$ cat config.mk
export PLATFORM = asap7
export DESIGN_NAME = temp_reverse_converter
export DESIGN_NICKNAME = d
export VERILOG_FILES = /design/src/rtl/temp_conv_pkg.sv /design/src/rtl/seq_div5.sv /design/src/rtl/temp_reverse_converter.sv
export SDC_FILE = /design/constraint.sdc
export NUM_CORES = 1
export LEC_CHECK = 0
export BUFFER_PORTS_ARGS = -buffer_cell BUFx2_ASAP7_75t_R
export CORE_UTILIZATION = 45
export CORNER = BC
export CTS_CLUSTER_SIZE = 40
export DETAILED_ROUTE_END_ITERATION = 16
export PLACE_DENSITY = 0.73
export REMOVE_ABC_BUFFERS = 1
export SLEW_MARGIN = 30
export SYNTH_ARGS = -nofsm -noshare
export SYNTH_HDL_FRONTEND = slang
export SYNTH_SLANG_ARGS = --single-unit
$ cat constraint.sdc
# times in ps, capacitances in fF
create_clock -name clk -period 257 [get_ports clk]
set_input_delay 38.55 -clock clk [delete_from_list [all_inputs] [get_ports clk]]
set_output_delay 38.55 -clock clk [all_outputs]
set_load 0.5 [all_outputs]
$ cat src/rtl/temp_conv_pkg.sv
// Shared definitions for the temperature converter blocks.
//   scale_e         : source/target scale encoding (C, F, K, invalid)
//   revconv_state_e : reverse-converter FSM states
//   K_OFF_DEF/F_OFF_DEF : default scale offsets; DIV5 : divisor for the F path
package temp_conv_pkg;

  typedef enum logic [1:0] {
    SCALE_C   = 2'b00,
    SCALE_F   = 2'b01,
    SCALE_K   = 2'b10,
    SCALE_INV = 2'b11
  } scale_e;

  typedef enum logic [1:0] {
    IDLE = 2'b00,
    SUB  = 2'b01,
    DIV  = 2'b10,
    DONE = 2'b11
  } revconv_state_e;

  localparam int unsigned K_OFF_DEF = 3;
  localparam int unsigned F_OFF_DEF = 2;
  localparam int unsigned DIV5      = 5;

endpackage

$ cat src/rtl/seq_div5.sv
// Sequential divide-by-5 by repeated subtraction, one subtraction per clock.
// Ports:
//   clk      in  : clock, rising edge
//   clr      in  : synchronous active-high reset
//   start    in  : load dividend, clear quotient, begin dividing
//   dividend in  : QW+3-bit unsigned dividend
//   busy     out : another subtraction is still pending; low in the final division cycle
//   q        out : quotient so far (final once busy is low)
//   ovf      out : quotient would exceed QW bits; valid in the final division cycle
// busy/ovf are combinational on the current remainder so the owner can leave its wait state
// on the very edge that ends the division, without a trailing idle cycle.
module seq_div5
  import temp_conv_pkg::*;
#(
  parameter int unsigned QW = 4
) (
  input  logic          clk,
  input  logic          clr,
  input  logic          start,
  input  logic [QW+2:0] dividend,
  output logic          busy,
  output logic [QW-1:0] q,
  output logic          ovf
);

  localparam int unsigned RW = QW + 3;
  localparam logic [RW-1:0] Divisor = RW'(DIV5);

  logic [RW-1:0] rem_q, rem_d;
  logic [QW-1:0] q_q, q_d;
  logic          run_q, run_d;
  logic          can_sub;
  logic          q_max;

  always_comb begin
    can_sub = (rem_q >= Divisor);
    q_max   = &q_q;
    busy    = run_q && can_sub && !q_max;
    // A further subtraction with the quotient already all-ones would wrap it.
    ovf     = run_q && can_sub && q_max;
    q       = q_q;

    rem_d = rem_q;
    q_d   = q_q;
    run_d = run_q;
    if (start) begin
      rem_d = dividend;
      q_d   = '0;
      run_d = 1'b1;
    end else if (busy) begin
      rem_d = rem_q - Divisor;
      q_d   = q_q + 1'b1;
    end else begin
      run_d = 1'b0;
    end
  end

  always_ff @(posedge clk) begin
    if (clr) begin
      rem_q <= '0;
      q_q   <= '0;
      run_q <= 1'b0;
    end else begin
      rem_q <= rem_d;
      q_q   <= q_d;
      run_q <= run_d;
    end
  end

endmodule

$ cat src/rtl/temp_reverse_converter.sv
// Reverse temperature converter: reading in C, F or K back to Celsius.
//   C -> C : X
//   K -> C : X - K_OFFSET
//   F -> C : floor((X - F_OFFSET) * 8 / 5), division done sequentially by seq_div5
// Load/start handshake; a multi-cycle FSM (IDLE -> SUB -> [DIV...] -> DONE -> IDLE).
// Ports:
//   clk   in  : clock, rising edge
//   clr   in  : synchronous active-high reset; aborts any conversion in flight
//   X     in  : input temperature (WIDTH bits)
//   sel   in  : source scale 00=C 01=F 10=K 11=invalid
//   ld    in  : capture X/sel into operand registers (IDLE only)
//   st    in  : start a conversion of the captured operands (IDLE only)
//   c_out out : Celsius result, held until the next conversion completes or clr
//   busy  out : high in every state except IDLE
//   done  out : one-cycle pulse when c_out/err become valid
//   err   out : underflow, overflow or invalid scale on the last conversion
// Configuration macro: REVCONV_ROUND_EN -- F path rounds to nearest instead of flooring.
module temp_reverse_converter
  import temp_conv_pkg::*;
#(
  parameter int unsigned WIDTH    = 4,
  parameter int unsigned K_OFFSET = K_OFF_DEF,
  parameter int unsigned F_OFFSET = F_OFF_DEF
) (
  input  logic             clk,
  input  logic             clr,
  input  logic [WIDTH-1:0] X,
  input  logic [1:0]       sel,
  input  logic             ld,
  input  logic             st,
  output logic [WIDTH-1:0] c_out,
  output logic             busy,
  output logic             done,
  output logic             err
);

  localparam int unsigned RW = WIDTH + 3;
  localparam logic [WIDTH-1:0] KOff = WIDTH'(K_OFFSET);
  localparam logic [WIDTH-1:0] FOff = WIDTH'(F_OFFSET);

  revconv_state_e   state_q, state_d;
  logic [WIDTH-1:0] op_x_q, op_x_d;
  scale_e           op_sel_q, op_sel_d;
  logic [WIDTH-1:0] c_out_q, c_out_d;
  logic             err_q, err_d;

  logic [WIDTH-1:0] offset;
  logic [WIDTH-1:0] diff;
  logic             underflow;

  logic             div_start;
  logic [RW-1:0]    div_dividend;
  logic             div_busy;
  logic [WIDTH-1:0] div_q;
  logic             div_ovf;

  // Offset stage, evaluated on the captured operands.
  always_comb begin
    unique case (op_sel_q)
      SCALE_C:   offset = '0;
      SCALE_F:   offset = FOff;
      SCALE_K:   offset = KOff;
      SCALE_INV: offset = '0;
      default:   offset = '0;
    endcase
    underflow = (op_x_q < offset);
    diff      = op_x_q - offset;
`ifdef REVCONV_ROUND_EN
    // +2 before dividing by 5 turns floor(diff*8/5) into a round-to-nearest of diff*1.6.
    div_dividend = {diff, 3'b000} + RW'(2);
`else
    div_dividend = {diff, 3'b000};
`endif
  end

  always_comb begin
    state_d   = state_q;
    op_x_d    = op_x_q;
    op_sel_d  = op_sel_q;
    c_out_d   = c_out_q;
    err_d     = err_q;
    div_start = 1'b0;

    case (state_q)
      IDLE: begin
        if (ld) begin
          op_x_d   = X;
          op_sel_d = scale_e'(sel);
        end
        // With ld and st together, SUB sees the operands loaded on this same edge.
        if (st) begin
          state_d = SUB;
        end
      end

      SUB: begin
        if (op_sel_q == SCALE_INV || underflow) begin
          c_out_d = '0;
          err_d   = 1'b1;
          state_d = DONE;
        end else if (op_sel_q == SCALE_F) begin
          div_start = 1'b1;
          state_d   = DIV;
        end else begin
          c_out_d = diff;
          err_d   = 1'b0;
          state_d = DONE;
        end
      end

      DIV: begin
        if (!div_busy) begin
          c_out_d = div_ovf ? '1 : div_q;
          err_d   = div_ovf;
          state_d = DONE;
        end
      end

      DONE: begin
        state_d = IDLE;
      end

      default: begin
        state_d = IDLE;
      end
    endcase
  end

  always_ff @(posedge clk) begin
    if (clr) begin
      state_q  <= IDLE;
      op_x_q   <= '0;
      op_sel_q <= SCALE_C;
      c_out_q  <= '0;
      err_q    <= 1'b0;
    end else begin
      state_q  <= state_d;
      op_x_q   <= op_x_d;
      op_sel_q <= op_sel_d;
      c_out_q  <= c_out_d;
      err_q    <= err_d;
    end
  end

  seq_div5 #(
    .QW (WIDTH)
  ) u_div (
    .clk      (clk),
    .clr      (clr),
    .start    (div_start),
    .dividend (div_dividend),
    .busy     (div_busy),
    .q        (div_q),
    .ovf      (div_ovf)
  );

  always_comb begin
    c_out = c_out_q;
    err   = err_q;
    busy  = (state_q != IDLE);
    done  = (state_q == DONE);
  end

endmodule

-- Word level (Yosys, flattened, before mapping)
Index checks and enable logic that the tools add are counted.
- input bits: 10
- bits in registers: 25
- ROM bits: 0
- latch bits: 0
- memory bits (writable): 0
- word-level logic and storage cells: 62
- output and inout port bits: 7
- memories: 0
- multiply operators: 0
- div/mod/pow operators: 0
- multiplexer cells: 22
- equal/unequal tests: 10
- shifts and indexed selects: 0
- add/sub/neg operators: 3
- bitwise logic cells: 0
- $lt $le $gt $ge: 2
- reduce and logical (&&, ||, !) cells: 16
- operators with widths (operator ; count):
    4-bit 2-to-1 mux ; 4
    7-bit 2-to-1 mux ; 2
    4-bit one-hot mux with 3 select lines ; 1
    1-bit 2-to-1 mux ; 10
    2-bit == test (second input constant) ; 4
    2-bit one-hot mux with 4 select lines ; 1
    4-bit one-hot mux with 2 select lines ; 1
    7-bit by 3-bit greater-or-equal comparator with 1-bit output (second input constant) ; 1
    7-bit by 3-bit subtractor with 7-bit output (second input constant) ; 1
    2-bit != test (second input constant) ; 3
    2-bit nonzero test ; 3
    4-bit by 1-bit adder with 4-bit output (second input constant) ; 1
    2-bit by 1-bit == test with 1-bit output (second input constant) ; 2
    2-bit logical NOT ; 2
    4-bit < comparator ; 1
    2-bit 2-to-1 mux ; 2
    2-bit AND reduction ; 2
    4-bit AND reduction ; 1
    2-bit OR reduction ; 2
    4-bit subtractor ; 1
    1-bit logical AND ; 3
    3-bit != test (second input constant) ; 1
    3-bit AND reduction ; 1
    1-bit one-hot mux with 2 select lines ; 1
    other kinds (2) ; 2

-- Depth between registers and ports, before layout
Gate-level depths: netlist of the first run.
- depth in word-level cells: 8
- gate-level depth with buffers: 8
- depth with buffers taken out: 6

-- By module
A second synthesis of the first run with hierarchy kept.
- cell total of the unflattened synthesis: 190
- area, all modules: 22.993 µm²
- modules (own cells, without submodules) (module ; times used ; area an instance (µm²) ; cells each ; sequential area each (µm²)):
    temp_reverse_converter ; 1 ; 11.941 ; 97 ; 3.791
    seq_div5 ; 1 ; 11.052 ; 93 ; 3.499

-- Worst setup path before layout of the first run
OpenSTA, ideal clock, no wires.
- path kind: register -> register
- start point: reg op_sel_q[1]
- end point: reg c_out_q[1], in the netlist c_out[1]
- data required time: 241.8 ps
- arrival time: 199.8 ps
- setup time: 15.2 ps
- slack: 42.0 ps
- cell stages (with the launch flop): 8
- buffers on the path: 1
- period minus slack after synthesis: 215.0 ps
- cells stage by stage: DFFHQNx1 -> INVx2 -> OA211x2 -> OA211x2 -> BUFx3 -> OAI21x1 -> AO221x1 -> AND3x2
- cells in the longest elaborated chain, start to end: 7
- elaborated cells between the ends (all ways): 14
- classes of those cells: add/sub (1); order compare (1); eq/ne (4); mux (4); reduce/logical (4)
- ends and longest elaborated chain (what ; line ; source):
    start, declared ; temp_reverse_converter.sv:43 ; scale_e op_sel_q, op_sel_d;
    start signal, assigned ; temp_reverse_converter.sv:139 ; op_sel_q <= op_sel_d;
    2-bit == test or 2-bit logical NOT (tied branches) ; temp_reverse_converter.sv:59, temp_reverse_converter.sv:97 ;
    2-bit OR reduction (no line) ; n/a ;
    4-bit one-hot mux with 3 select lines ; temp_reverse_converter.sv:59 ; unique case (op_sel_q)
    4-bit subtractor or 4-bit < comparator (tied branches) ; temp_reverse_converter.sv:67, temp_reverse_converter.sv:66 ;
    4-bit 2-to-1 mux or 1-bit logical OR (tied branches) ; temp_reverse_converter.sv:101, temp_reverse_converter.sv:97 ;
    4-bit 2-to-1 mux or 3-bit != test (tied branches) ; n/a ;
    4-bit one-hot mux with 2 select lines or 3-bit AND reduction (tied branches) ; n/a ;
    end signal, assigned ; temp_reverse_converter.sv:140 ; c_out_q <= c_out_d;
    end, declared ; temp_reverse_converter.sv:44 ; logic [WIDTH-1:0] c_out_q, c_out_d;
Several ways; a longest one is shown, not always the timed one. The select of a mux whose other input is x is not followed.
A chain may end at the register's enable or synchronous reset.

-- Final worst setup path of the first run
- start point: reg u_div.rem_q[0]
- end point: reg c_out_q[2], in the netlist c_out[2]
- cells in the longest elaborated chain, start to end: 6
- elaborated cells between the ends (all ways): 9
- classes of those cells: order compare (1); eq/ne (1); mux (3); reduce/logical (4)
- ends and longest elaborated chain (what ; line ; source):
    start, declared ; seq_div5.sv:29 ; logic [RW-1:0] rem_q, rem_d;
    start signal, assigned ; seq_div5.sv:64 ; rem_q <= rem_d;
    7-bit by 3-bit greater-or-equal comparator with 1-bit output * ; seq_div5.sv:36 ; can_sub = (rem_q >= Divisor);
    1-bit logical AND * ; seq_div5.sv:38, seq_div5.sv:40 ;
    1-bit logical AND ; seq_div5.sv:40 ; ovf = run_q && can_sub && q_max;
    4-bit 2-to-1 mux ; temp_reverse_converter.sv:113 ; c_out_d = div_ovf ? '1 : div_q;
    4-bit 2-to-1 mux ; temp_reverse_converter.sv:112 ; if (!div_busy) begin
    4-bit one-hot mux with 2 select lines ; temp_reverse_converter.sv:84 ; case (state_q)
Every way passes the cells marked *; elsewhere a longest branch is shown, timed or not. The select of a mux whose other input is x is not followed.

==> summary.md, run 1 <==
| Metric | Value |
|---|---|
| Sequential group share of total power | about two fifths |
| Wire length on M3 | roughly 150 um |
| Placeable core area | about 42 um2 |
| Number of antenna cells inserted | 0 |
| Number of nets in the layout | roughly 170 |
| Headroom to the max-slew limit | 72.4% |
| Final slew viol count | 0 |
| Kind of critical path | flop to flop |
| Outcome | finished clean |
| DRC violations left | 0 |
| Count of yosys warnings during synthesis | 1 |
| Ys async rst share | 0% |
| Final setup fails | 0 |
| Worst Setup End Kind | flop |
| Tightest Hold Check Type | primary input to flop |
| Layout Utilization | 52.0% |
| Maxcap violations | 0 |
| Synth top area share | between 30% and 40% |
| Total negative slack | 0 ps |
| Post-CTS setup-driven buffer insertion count | 0 |
| Cell area after synthesis | just under 20 um2 |
| Placed cell count | roughly 210 |
| CTS sink cnt | 25 |
| Post-synthesis instance total | roughly 150 |
| Proportion of power drawn by the clock network | between 15 and 20% |
| Hold Crit Start | clr |
| Number of hold buffers added after cts | 0 |
| Clk root buf | BUFx2_ASAP7_75t_R |
| Crit start category | flop |
| Post-Layout Cell Count | roughly 210 |
| Overall die area | ~74 um2 |
| Distinct cell type count of the synthesized netlist | 31 |
| Post-detailed-routing wire length | between 300 and 400 um |
| Slew @ Worst Pin | about 90 ps |
| Detailed Route Iter0 Violations | around 40 |
| Setup repair after global routing missed its margin | false |
| Worst-path clk slew | around 32 ps |
| CTS tree | done |
| Most numerous cell types in the synthesized netlist | 25 x DFFHQNx1_ASAP7_75t_R, 15 x NAND2x1_ASAP7_75t_R, 14 x INVx1_ASAP7_75t_R, 14 x OA211x2_ASAP7_75t_R, 8 x NOR2x1_ASAP7_75t_R |
| Ports | 17 |
| Number of cells upsized or downsized after cts | 0 |
| Area growth from synthesis to layout | 11.9% |
| Global-route wire length before repair | between 500 and 600 um |
| Routed vias/inst | 6.27 |
| Post-synthesis sequential element count | 25 |
| M2 wire length | around 130 um |
| Internal Power | 0.362 mW |
| Global-route usage over all layers | between 5 and 6% |
| Effective utilization at floorplan | 46.5% |
| Power per unit of standard cell area | ~25000 mW/mm2 |
| Chip width | 8.61 um |
| Pre-Repair DR Iteration Count | 3 |
| Static leakage | approximately 13 nW |
| Routed vias | ~1300 |
| Residual antenna-violating net count after detailed routing | 0 |
| R2r startpoint | u_div.rem_q[0]$_SDFFE_PP0P_ |
| Final GP Congestion | between 0.4 and 0.5 |
| Critical path required time | about 290 ps |
| Arrival time of the worst setup path | 259 ps |
| Launch point of the critical path | u_div.rem_q[0]$_SDFFE_PP0P_ |
| Clock buffers created by TritonCTS | 3 |
| Ratio of cells with drive above 1 in the final layout | about two fifths |
| Highest clock rate | 4390 MHz |
| Logic pwr share | between 40% and 50% |
| Crit share post-route | between 80% and 90% |
| Synth area leaders | DFFHQNx1_ASAP7_75t_R 37%, OA211x2_ASAP7_75t_R 8.3%, NAND2x1_ASAP7_75t_R 6.7% |
| Max Fanout on Critical Path | 10 |
| Detail Route M4 WL | 21 um |
| Grt ovf | 0 |
| Dominant synthesized flop cell | DFFHQNx1_ASAP7_75t_R |
| Height of the die | 8.61 um |
| Detailed-route wire length per cell | about 1.5 um |
| Number of filler cells placed in the layout | roughly 220 |
| Switching power | between 0.15 and 0.2 mW |
| IO buf count | 16 |
| Most common cell in the synthesized netlist | DFFHQNx1_ASAP7_75t_R |
| Number of rows in the core area | 24 |
| Switching fraction of total power | between 30 and 40% |
| Fin. Hold Viols | 0 |
| Fraction of the yosys area taken by sequential cells | 37.0% |
| Clock Skews | between 3 and 4 ps |
| Peak supply drop | 4.44 mV |
| Final critical delay including setup and external delays | 228 ps |
| CTS H-tree depth | 1 |
| Number of buffers between clock root and the deepest sink | 2 |
| Detailed placer's ending HPWL | approximately 240 um |
| Average footprint of a synthesized cell | ~0.13 um2 |
| Clock latency on the worst-skew pair | roughly 37 ps |
| Number of global-route vias before repair | between 1000 and 1500 |
| Pin count of the biggest net entering global routing | 21 |
| Yosys top cell by area | DFFHQNx1_ASAP7_75t_R |
## routing by layer
layer | vias up | GRT usage [%] | part of all wire [%]
M7 | - | 0 | 0
M6 | 0 | 0 | 0
M5 | 0 | 1.61 | 3.2
M4 | 8 | 2.58 | 6.7
M3 | 51 | 10.8 | 49
M2 | 717 | 11.3 | 41
M1 | 547 | - | -
## logic make-up (layout without fill, tap and decap cells)
logic type,count (synthesis),count (layout),share of synthesized area [%]
AND/OR/NAND/NOR,55,55,25.4
AO/OA/AOI/OAI,41,41,25.0
XOR/XNOR,7,7,5.70
buffers and inverters,23,35,6.81
flip-flops,25,25,37.0
## worst max-delay path, cell delays in order, from the launching register on
cell and delay [ps]:
DFFHQNx1_ASAP7_75t_R 50, AO21x1_ASAP7_75t_R 31, AOI221x1_ASAP7_75t_R 53, AOI21x1_ASAP7_75t_R 21, OAI21x1_ASAP7_75t_R 28, NAND2x1_ASAP7_75t_R 14
AND3x2_ASAP7_75t_R 21
## area by class of cell
| cell class | instances | area [um2] | area share [%] |
|---|---|---|---|
| multi-input cells | 103 | 11.1 | 50.2 |
| flip-flops and latches | 25 | 7.29 | 33.1 |
| well taps | 48 | 1.40 | 6.35 |
| repair buffers | 16 | 1.17 | 5.29 |
| inverters | 15 | 0.671 | 3.04 |
| clock buffers | 4 | 0.452 | 2.05 |
## state kept, by name, indices dropped and copies added (netlist names)
name,cells
u_div.rem_q,7
c_out,4
op_x_q,4
u_div.q,4
err,1
state_q,2
u_div.run_q,1
op_sel_q,2
## cells in the final DEF (no fill, tap or decap), drive strengths merged
| cell | Yosys | final |
|---|---|---|
| AND4 | 1 | 1 |
| AND2 | 7 | 7 |
| AOI221 | 1 | 1 |
| OR5 | 1 | 1 |
| XOR2 | 3 | 3 |
| OA31 | 1 | 1 |
| BUF | 8 | 20 |
| AOI21 | 4 | 4 |
| AO21 | 5 | 5 |
| OA22 | 1 | 1 |
| INV | 15 | 15 |
| OAI21 | 4 | 4 |
| AO221 | 3 | 3 |
| OA211 | 14 | 14 |
| XNOR2 | 4 | 4 |
| NAND2 | 15 | 15 |
| AND3 | 9 | 9 |
| OA21 | 6 | 6 |
| OR3 | 7 | 7 |
| DFFHQN | 25 | 25 |
| NOR2 | 8 | 8 |
| OR4 | 1 | 1 |
| AND5 | 1 | 1 |
| OR2 | 4 | 4 |
| OAI22 | 2 | 2 |
| NAND3 | 1 | 1 |
## final timing paths
path / end / slack, ps / cells past startpoint
worst max-delay path: c_out[2]$_SDFFE_PP0P_ / 29 / 6
worst min-delay path: u_div.rem_q[6]$_SDFFE_PP0P_ / 9 / 2
worst max register to register: c_out[2]$_SDFFE_PP0P_ / 29 / 6
worst min register to register: c_out[1]$_SDFFE_PP0P_ / 47 / 2
## power groups by stage
stage	registers (mW)	logic, mW	clock network (mW)
2_1_floorplan	0.229	0.211	0
6_report	0.226	0.247	0.0878
5_1_grt	0.228	0.259	0.0927
3_3_place_gp	0.231	0.243	0
3_5_place_dp	0.232	0.246	0
4_1_cts	0.226	0.247	0.0891
## metrics by stage
step	setup WS [ps]	hold slack (ps)	area [um2]	total power, mW
after floorplan	45.7	33.3	19.0	0.440
after global placement	36.6	45.3	21.6	0.475
after detailed placement	28.5	46.2	21.6	0.478
after CTS	31.0	7.64	22.0	0.562
after global routing	20.8	7.26	22.0	0.579
final	29.2	8.61	22.0	0.560
(Power assumes the default switching activity.)
==> run 2, diff against run 1 <==
--- a/config.mk
+++ b/config.mk
@@ -6,11 +6,11 @@
 export NUM_CORES = 1
 export LEC_CHECK = 0
 export BUFFER_PORTS_ARGS = -buffer_cell BUFx2_ASAP7_75t_R
-export CORE_UTILIZATION = 45
+export CORE_UTILIZATION = 53
 export CORNER = BC
 export CTS_CLUSTER_SIZE = 40
 export DETAILED_ROUTE_END_ITERATION = 16
-export PLACE_DENSITY = 0.73
+export PLACE_DENSITY = 0.82
 export REMOVE_ABC_BUFFERS = 1
 export SLEW_MARGIN = 30
 export SYNTH_ARGS = -nofsm -noshare
==> run 2 against run 1 <==
Compared with the run above: sequential share of layout area up 0.18 points; wire length up 0.64%; final cell count down 1.9%; via count barely moved; non-clock buffer count did not move; largest power group unchanged.
==> summary.md, run 2 (synthesis gave the netlist of run 1 again) <==
| Metric | Value |
|---|---|
| Overall die area | 65.5 um2 (-12%) |
| Final slew viol count | 0 (unchanged) |
| Number of global-route vias before repair | 1277 (+2.4%) |
| Max Fanout on Critical Path | 10 (unchanged) |
| Effective utilization at floorplan | 54.8% (+8.3 points) |
| Number of rows in the core area | 22 (-8.3%) |
| Uppermost layer routed | M5 |
| Highest clock rate | 4460 MHz (+1.6%) |
| Detailed-route wire length per cell | 1.52 um (+2.6%) |
| Power per unit of standard cell area | 25600 mW/mm2 (+0.51%) |
| Post-route total power | 0.560 mW (about the same) |
| Sequential group share of total power | 40.3% (about the same) |
| Ports | 17 (unchanged) |
| Worst setup slack after layout | 32.7 ps (+3.51 ps) |
| Tightest Hold Check Type | primary input to flop |
| Detail Route M4 WL | 18 um (-14%) |
| Kind of critical path | flop to flop |
| CTS tree | done |
| Final setup fails | 0 (unchanged) |
| Worst Setup End Kind | flop |
| Internal Power | 0.362 mW (about the same) |
| M2 wire length | 122 um (-5.4%) |
| Routed vias | 1322 (-0.076%) |
| Height of the die | 8.09 um (-6.0%) |
| CTS sink cnt | 25 (unchanged) |
| Proportion of power drawn by the clock network | 15.6% (about the same) |
| Chip width | 8.09 um (-6.0%) |
| Logic pwr share | 44.0% (about the same) |
| Ratio of cells with drive above 1 in the final layout | 39.3% (unchanged) |
| Critical path required time | 286 ps (-2 ps) |
| DRC violations left | 0 (unchanged) |
| Top library cells by usage in the layout, fill and taps aside | 25 x DFFHQNx1_ASAP7_75t_R, 19 x BUFx2_ASAP7_75t_R, 15 x NAND2x1_ASAP7_75t_R |
| Worst-path clk slew | 32 ps (about the same) |
| Worst Setup Slack post-DPL | 32.7 ps (+4.23 ps) |
| Detailed Route Iter0 Violations | 23 (-44%) |
| Clock buffers created by TritonCTS | 3 (unchanged) |
| Arrival time of the worst setup path | 253 ps (-6 ps) |
| Post-detailed-routing wire length | 315 um (+0.64%) |
| Detailed placer's ending HPWL | 246 um (+3.7%) |
| Crit start category | flop |
| Global-route wire length before repair | 538 um (+1.1%) |
| Residual antenna-violating net count after detailed routing | 0 (unchanged) |
| Static leakage | 13.3 nW (unchanged) |
| Wire length on M3 | 163 um (+7.2%) |
| Peak supply drop | 6.09 mV (+37%) |
| Final GP Congestion | 0.475 (-1.6%) |
| Outcome | finished clean |
| CTS H-tree depth | 1 (unchanged) |
| Clock latency on the worst-skew pair | 37 ps (about the same) |
| Number of nets in the layout | 174 (unchanged) |
| Largest register by flop count | u_div.rem_q |
| Clk root buf | BUFx2_ASAP7_75t_R |
| Area growth from synthesis to layout | 11.3% |
| Fin. Hold Viols | 0 (unchanged) |
| Setup repair after global routing missed its margin | false |
| Placeable core area | 35.9 um2 (-15%) |
| Grt ovf | 0 (unchanged) |
| Most common library cell in the layout ignoring fill and taps | DFFHQNx1_ASAP7_75t_R |
| Switching power | 0.198 mW (about the same) |
| Number of filler cells placed in the layout | 188 (-13%) |
| Switching fraction of total power | 35.3% (about the same) |
| Slew @ Worst Pin | 89.3 ps (+1.09 ps) |
| Post-CTS setup-driven buffer insertion count | 0 (unchanged) |
| Final critical delay including setup and external delays | 224 ps (-3.51 ps) |
| Number of buffers between clock root and the deepest sink | 2 (unchanged) |
| Global-route usage over all layers | 6.37% (+0.94 points) |
| Crit share post-route | 87.3% (-1.4 points) |
| IO buf count | 16 (unchanged) |
| Total negative slack | 0 ps (unchanged) |
| Routed vias/inst | 6.39 (+1.9%) |
| Number of flip-flops under the largest register name | 7 (unchanged) |
| Post-Route Hold Slack | 6.66 ps (-1.96 ps) |
| Number of hold buffers added after cts | 0 (unchanged) |
| Headroom to the max-slew limit | 72.1% (-0.34 points) |
| Pin count of the biggest net entering global routing | 21 (unchanged) |
| Clock Skews | 3.59 ps (-0.168 ps) |
| Pre-Repair DR Iteration Count | 4 (+1) |
| Layout Utilization | 61.0% (+9.0 points) |
| Number of cells upsized or downsized after cts | 0 (unchanged) |
| Maxcap violations | 0 (unchanged) |
| Number of antenna cells inserted | 0 (unchanged) |
run 2: cell counts in the layout (fill, tap and decap cells not counted):
Identical to the previous run, type by type.
run 2: worst max-delay path, stage by stage (launching register included):
cell	delay (ps)
DFFHQNx1_ASAP7_75t_R	55
AND4x1_ASAP7_75t_R	32
AOI221x1_ASAP7_75t_R	42
AOI21x1_ASAP7_75t_R	20
OAI21x1_ASAP7_75t_R	29
NAND2x1_ASAP7_75t_R	15
AND3x2_ASAP7_75t_R	21
run 2: power by group through the flow:
stage | Sequential [mW] | Combinational (mW) | Clock (mW)
floorplan | 0.229 | 0.211 | 0
global placement | 0.231 | 0.243 | 0
global route | 0.228 | 0.258 | 0.0919
CTS | 0.226 | 0.247 | 0.0881
detailed placement | 0.232 | 0.246 | 0
finish | 0.226 | 0.247 | 0.0874
run 2: final cells by class:
type                    instances  area [um2]  share of cell area (%)
multi-input cells             103        11.1                    50.4
well taps                      44        1.28                    5.85
repair buffers                 16        1.17                    5.32
inverters                      15       0.671                    3.06
flip-flops and latches         25        7.29                    33.3
clock buffers                   4       0.452                    2.06
run 2: routing by layer:
layer	global-route usage (%)	up-vias
M7	0	-
M6	0	0
M5	2.88	0
M4	1.37	14
M3	13.2	50
M2	13.5	711
M1	-	547
run 2: path summary, 6_finish.rpt:
path	start	to	slack, ps	depth (start not counted)
worst max-delay path	u_div.rem_q[3]$_SDFFE_PP0P_	c_out[2]$_SDFFE_PP0P_	33	6
worst min-delay path	clr	u_div.rem_q[6]$_SDFFE_PP0P_	7	2
worst max register to register	u_div.rem_q[3]$_SDFFE_PP0P_	c_out[2]$_SDFFE_PP0P_	33	6
worst min register to register	c_out[2]$_SDFFE_PP0P_	c_out[2]$_SDFFE_PP0P_	47	2
run 2: stage by stage:
step | instance area, um2 | instances
2_1_floorplan | 19.0 | 143
3_3_place_gp | 21.5 | 203
3_5_place_dp | 21.5 | 203
4_1_cts | 21.9 | 207
5_1_grt | 21.9 | 207
6_report | 21.9 | 207
==> run 3, diff against run 2 <==
--- a/config.mk
+++ b/config.mk
@@ -10,6 +10,7 @@
 export CORNER = BC
 export CTS_CLUSTER_SIZE = 40
 export DETAILED_ROUTE_END_ITERATION = 16
+export HOLD_SLACK_MARGIN = 10.0
 export PLACE_DENSITY = 0.82
 export REMOVE_ABC_BUFFERS = 1
 export SLEW_MARGIN = 30
==> run 3 against run 2 <==
Compared with the run above: register-to-register slack hardly changed; core utilization is 0.20 points higher; global-route usage about the same; largest cell class unchanged.
==> summary.md, run 3 (synthesis gave the netlist of run 1 again) <==
| Metric | Value |
|---|---|
| Register-to-register path setup slack | 32 ps (about the same) |
| Arrival time of the worst setup path | 254 ps (about the same) |
| Crit start category | flop |
| Ports | 17 (unchanged) |
| Cells traversed along the worst timing path | AND4x1 > AOI221x1 > AOI21x1 > OAI21x1 > NAND2x1 > AND3x2 |
| Clock Skews | 3.76 ps (+0.173 ps) |
| Clock buffers created by TritonCTS | 3 (unchanged) |
| Number of stages on the worst hold path | 3 (+1) |
| Area taken by flip-flops and latches | 7.29 um2 (unchanged) |
| Static leakage | 13.3 nW (+0.33%) |
| Post-detailed-routing wire length | 318 um (+0.95%) |
| Logic pwr share | 44.1% (about the same) |
| Headroom to the max-slew limit | 72.0% (about the same) |
| Final GP Congestion | 0.475 (unchanged) |
| Effective utilization at floorplan | 54.8% (unchanged) |
| Worst-path clk slew | 32 ps (about the same) |
| Global-route usage over all layers | 6.39% (+0.022 points) |
| Residual antenna-violating net count after detailed routing | 0 (unchanged) |
| Final critical delay including setup and external delays | 225 ps (+0.387 ps) |
| Number of filler cells placed in the layout | 189 (+0.53%) |
| Highest clock rate | 4450 MHz (-0.17%) |
| Area growth from synthesis to layout | 11.7% |
| Stage delay of the slowest cell on the critical path | 55 ps (about the same) |
| Grt ovf | 0 (unchanged) |
| Switching fraction of total power | 35.4% (+0.057 points) |
| Proportion of power drawn by the clock network | 15.6% (about the same) |
| Placeable core area | 35.9 um2 (unchanged) |
| Internal Power | 0.362 mW (about the same) |
| Power per unit of standard cell area | 25500 mW/mm2 (-0.17%) |
| Hold Crit Start | clr |
| Final setup fails | 0 (unchanged) |
| Height of the die | 8.09 um (unchanged) |
| Peak supply drop | 6.09 mV (about the same) |
| Maxcap violations | 0 (unchanged) |
| Ratio of cells with drive above 1 in the final layout | 39.6% (+0.37 points) |
| Overall die area | 65.5 um2 (unchanged) |
| Worst Reg2Reg Path Length in Cells | 6 (unchanged) |
| Chip width | 8.09 um (unchanged) |
| Outcome | finished clean |
| Final slew viol count | 0 (unchanged) |
| Switching power | 0.199 mW (+0.32%) |
| Max Fanout on Critical Path | 10 (unchanged) |
| Tightest Hold Check Type | primary input to flop |
| Routed vias | 1351 (+2.2%) |
| Crit share post-route | 87.4% (+0.15 points) |
| Post-CTS setup-driven buffer insertion count | 0 (unchanged) |
| Sequential group share of total power | 40.3% (about the same) |
| Detailed-route wire length per cell | 1.53 um (+0.47%) |
| CTS tree | done |
| Detailed placer's ending HPWL | 246 um (unchanged) |
| DRC violations left | 0 (unchanged) |
| Top library cells by usage in the layout, fill and taps aside | 25 x DFFHQNx1_ASAP7_75t_R, 20 x BUFx2_ASAP7_75t_R, 15 x NAND2x1_ASAP7_75t_R |
| Detailed Route Iter0 Violations | 28 (+22%) |
| R2r startpoint | u_div.rem_q[3]$_SDFFE_PP0P_ |
| Clk root buf | BUFx2_ASAP7_75t_R |
| Largest register by flop count | u_div.rem_q |
| Slowest stage cell on the critical path | DFFHQNx1_ASAP7_75t_R |
| Number of antenna cells inserted | 0 (unchanged) |
| CTS sink cnt | 25 (unchanged) |
| Pin count of the biggest net entering global routing | 21 (unchanged) |
| CTS H-tree depth | 1 (unchanged) |
| Setup repair after global routing missed its margin | false |
| Hold Crit Endpoint | u_div.rem_q[6]$_SDFFE_PP0P_ |
| Post-route total power | 0.561 mW (+0.16%) |
| Fin. Hold Viols | 0 (unchanged) |
| IO buf count | 16 (unchanged) |
| Number of global-route vias before repair | 1281 (+0.31%) |
| Number of buffers between clock root and the deepest sink | 2 (unchanged) |
| Pre-Repair DR Iteration Count | 3 (-1) |
| Critical path required time | 286 ps (about the same) |
| Critical R2R Capture | c_out[2]$_SDFFE_PP0P_ |
| Number of rows in the core area | 22 (unchanged) |
| Kind of critical path | flop to flop |
| Global-route wire length before repair | 540 um (+0.37%) |
| Number of nets in the layout | 175 (+0.57%) |
| Worst Setup End Kind | flop |
| Total negative slack | 0 ps (unchanged) |
| Footprint of the multi-input gates | 11.1 um2 (unchanged) |
| Routed vias/inst | 6.50 (+1.7%) |
| Most common library cell in the layout ignoring fill and taps | DFFHQNx1_ASAP7_75t_R |
| Slew @ Worst Pin | 89.6 ps (+0.220 ps) |
| Clock latency on the worst-skew pair | 38 ps (about the same) |
| Number of flip-flops under the largest register name | 7 (unchanged) |
-- run 3: critical path: cells and delay by family, from the launching register on --
family           cells  cell delay, ps
AND/OR/NAND/NOR      3              68
AO/OA/AOI/OAI        3              91
flip-flops           1              55
-- run 3: worst max path at each step --
stage	startpoint	end	slack, ps	cells after the start
after detailed placement	u_div.rem_q[0]$_SDFFE_PP0P_	c_out[1]$_SDFFE_PP0P_	33	6
final	u_div.rem_q[3]$_SDFFE_PP0P_	c_out[2]$_SDFFE_PP0P_	32	6
after CTS	u_div.rem_q[3]$_SDFFE_PP0P_	c_out[2]$_SDFFE_PP0P_	33	6
after global routing	u_div.rem_q[3]$_SDFFE_PP0P_	c_out[2]$_SDFFE_PP0P_	24	6
after floorplan	u_div.rem_q[0]$_SDFFE_PP0P_	c_out[1]$_SDFFE_PP0P_	46	6
after global placement	u_div.rem_q[0]$_SDFFE_PP0P_	c_out[2]$_SDFFE_PP0P_	38	6
-- run 3: stage by stage --
stage               worst slack [ps]  instances  instance area (um2)  hold WS [ps]  util [%]
global route                    24.1        208                 22.0          16.7      61.2
CTS                             32.9        208                 22.0          17.8      61.2
detailed placement              32.7        203                 21.5          46.1      59.7
global placement                37.6        203                 21.5          46.0      59.7
floorplan                       45.7        143                 19.0          33.3         -
finish                          32.3        208                 22.0          17.8      61.2
-- run 3: timing repair --
| item | CTS | global route |
|---|---|---|
| hold buffers | 1 | 0 |
| hold endpoints to repair | 2 | 0 |
| resized for setup | 0 | 0 |
-- run 3: power groups by stage --
stage	logic, mW	clock network [mW]	registers (mW)
final	0.247	0.0876	0.226
after global routing	0.258	0.0919	0.228
after detailed placement	0.246	0	0.232
after floorplan	0.211	0	0.229
after CTS	0.247	0.0881	0.226
after global placement	0.243	0	0.231
-- run 3: area by class of cell --
type / count / area share [%]
tap: 44 / 5.84
clock buffer: 4 / 2.06
timing repair buffer: 17 / 5.64
inverter: 15 / 3.05
sequential: 25 / 33.2
multi-input combinational: 103 / 50.3
-- run 3: metal layers --
| layer | wire length (um) | share of wire, % | vias up | global-route usage (%) |
|---|---|---|---|---|
| M7 | 0 | 0 | - | 0 |
| M6 | 0 | 0 | 0 | 0 |
| M5 | 11 | 3.5 | 0 | 2.88 |
| M4 | 21 | 6.6 | 14 | 1.37 |
| M3 | 164 | 52 | 69 | 13.3 |
| M2 | 121 | 38 | 719 | 13.5 |
| M1 | - | - | 549 | - |
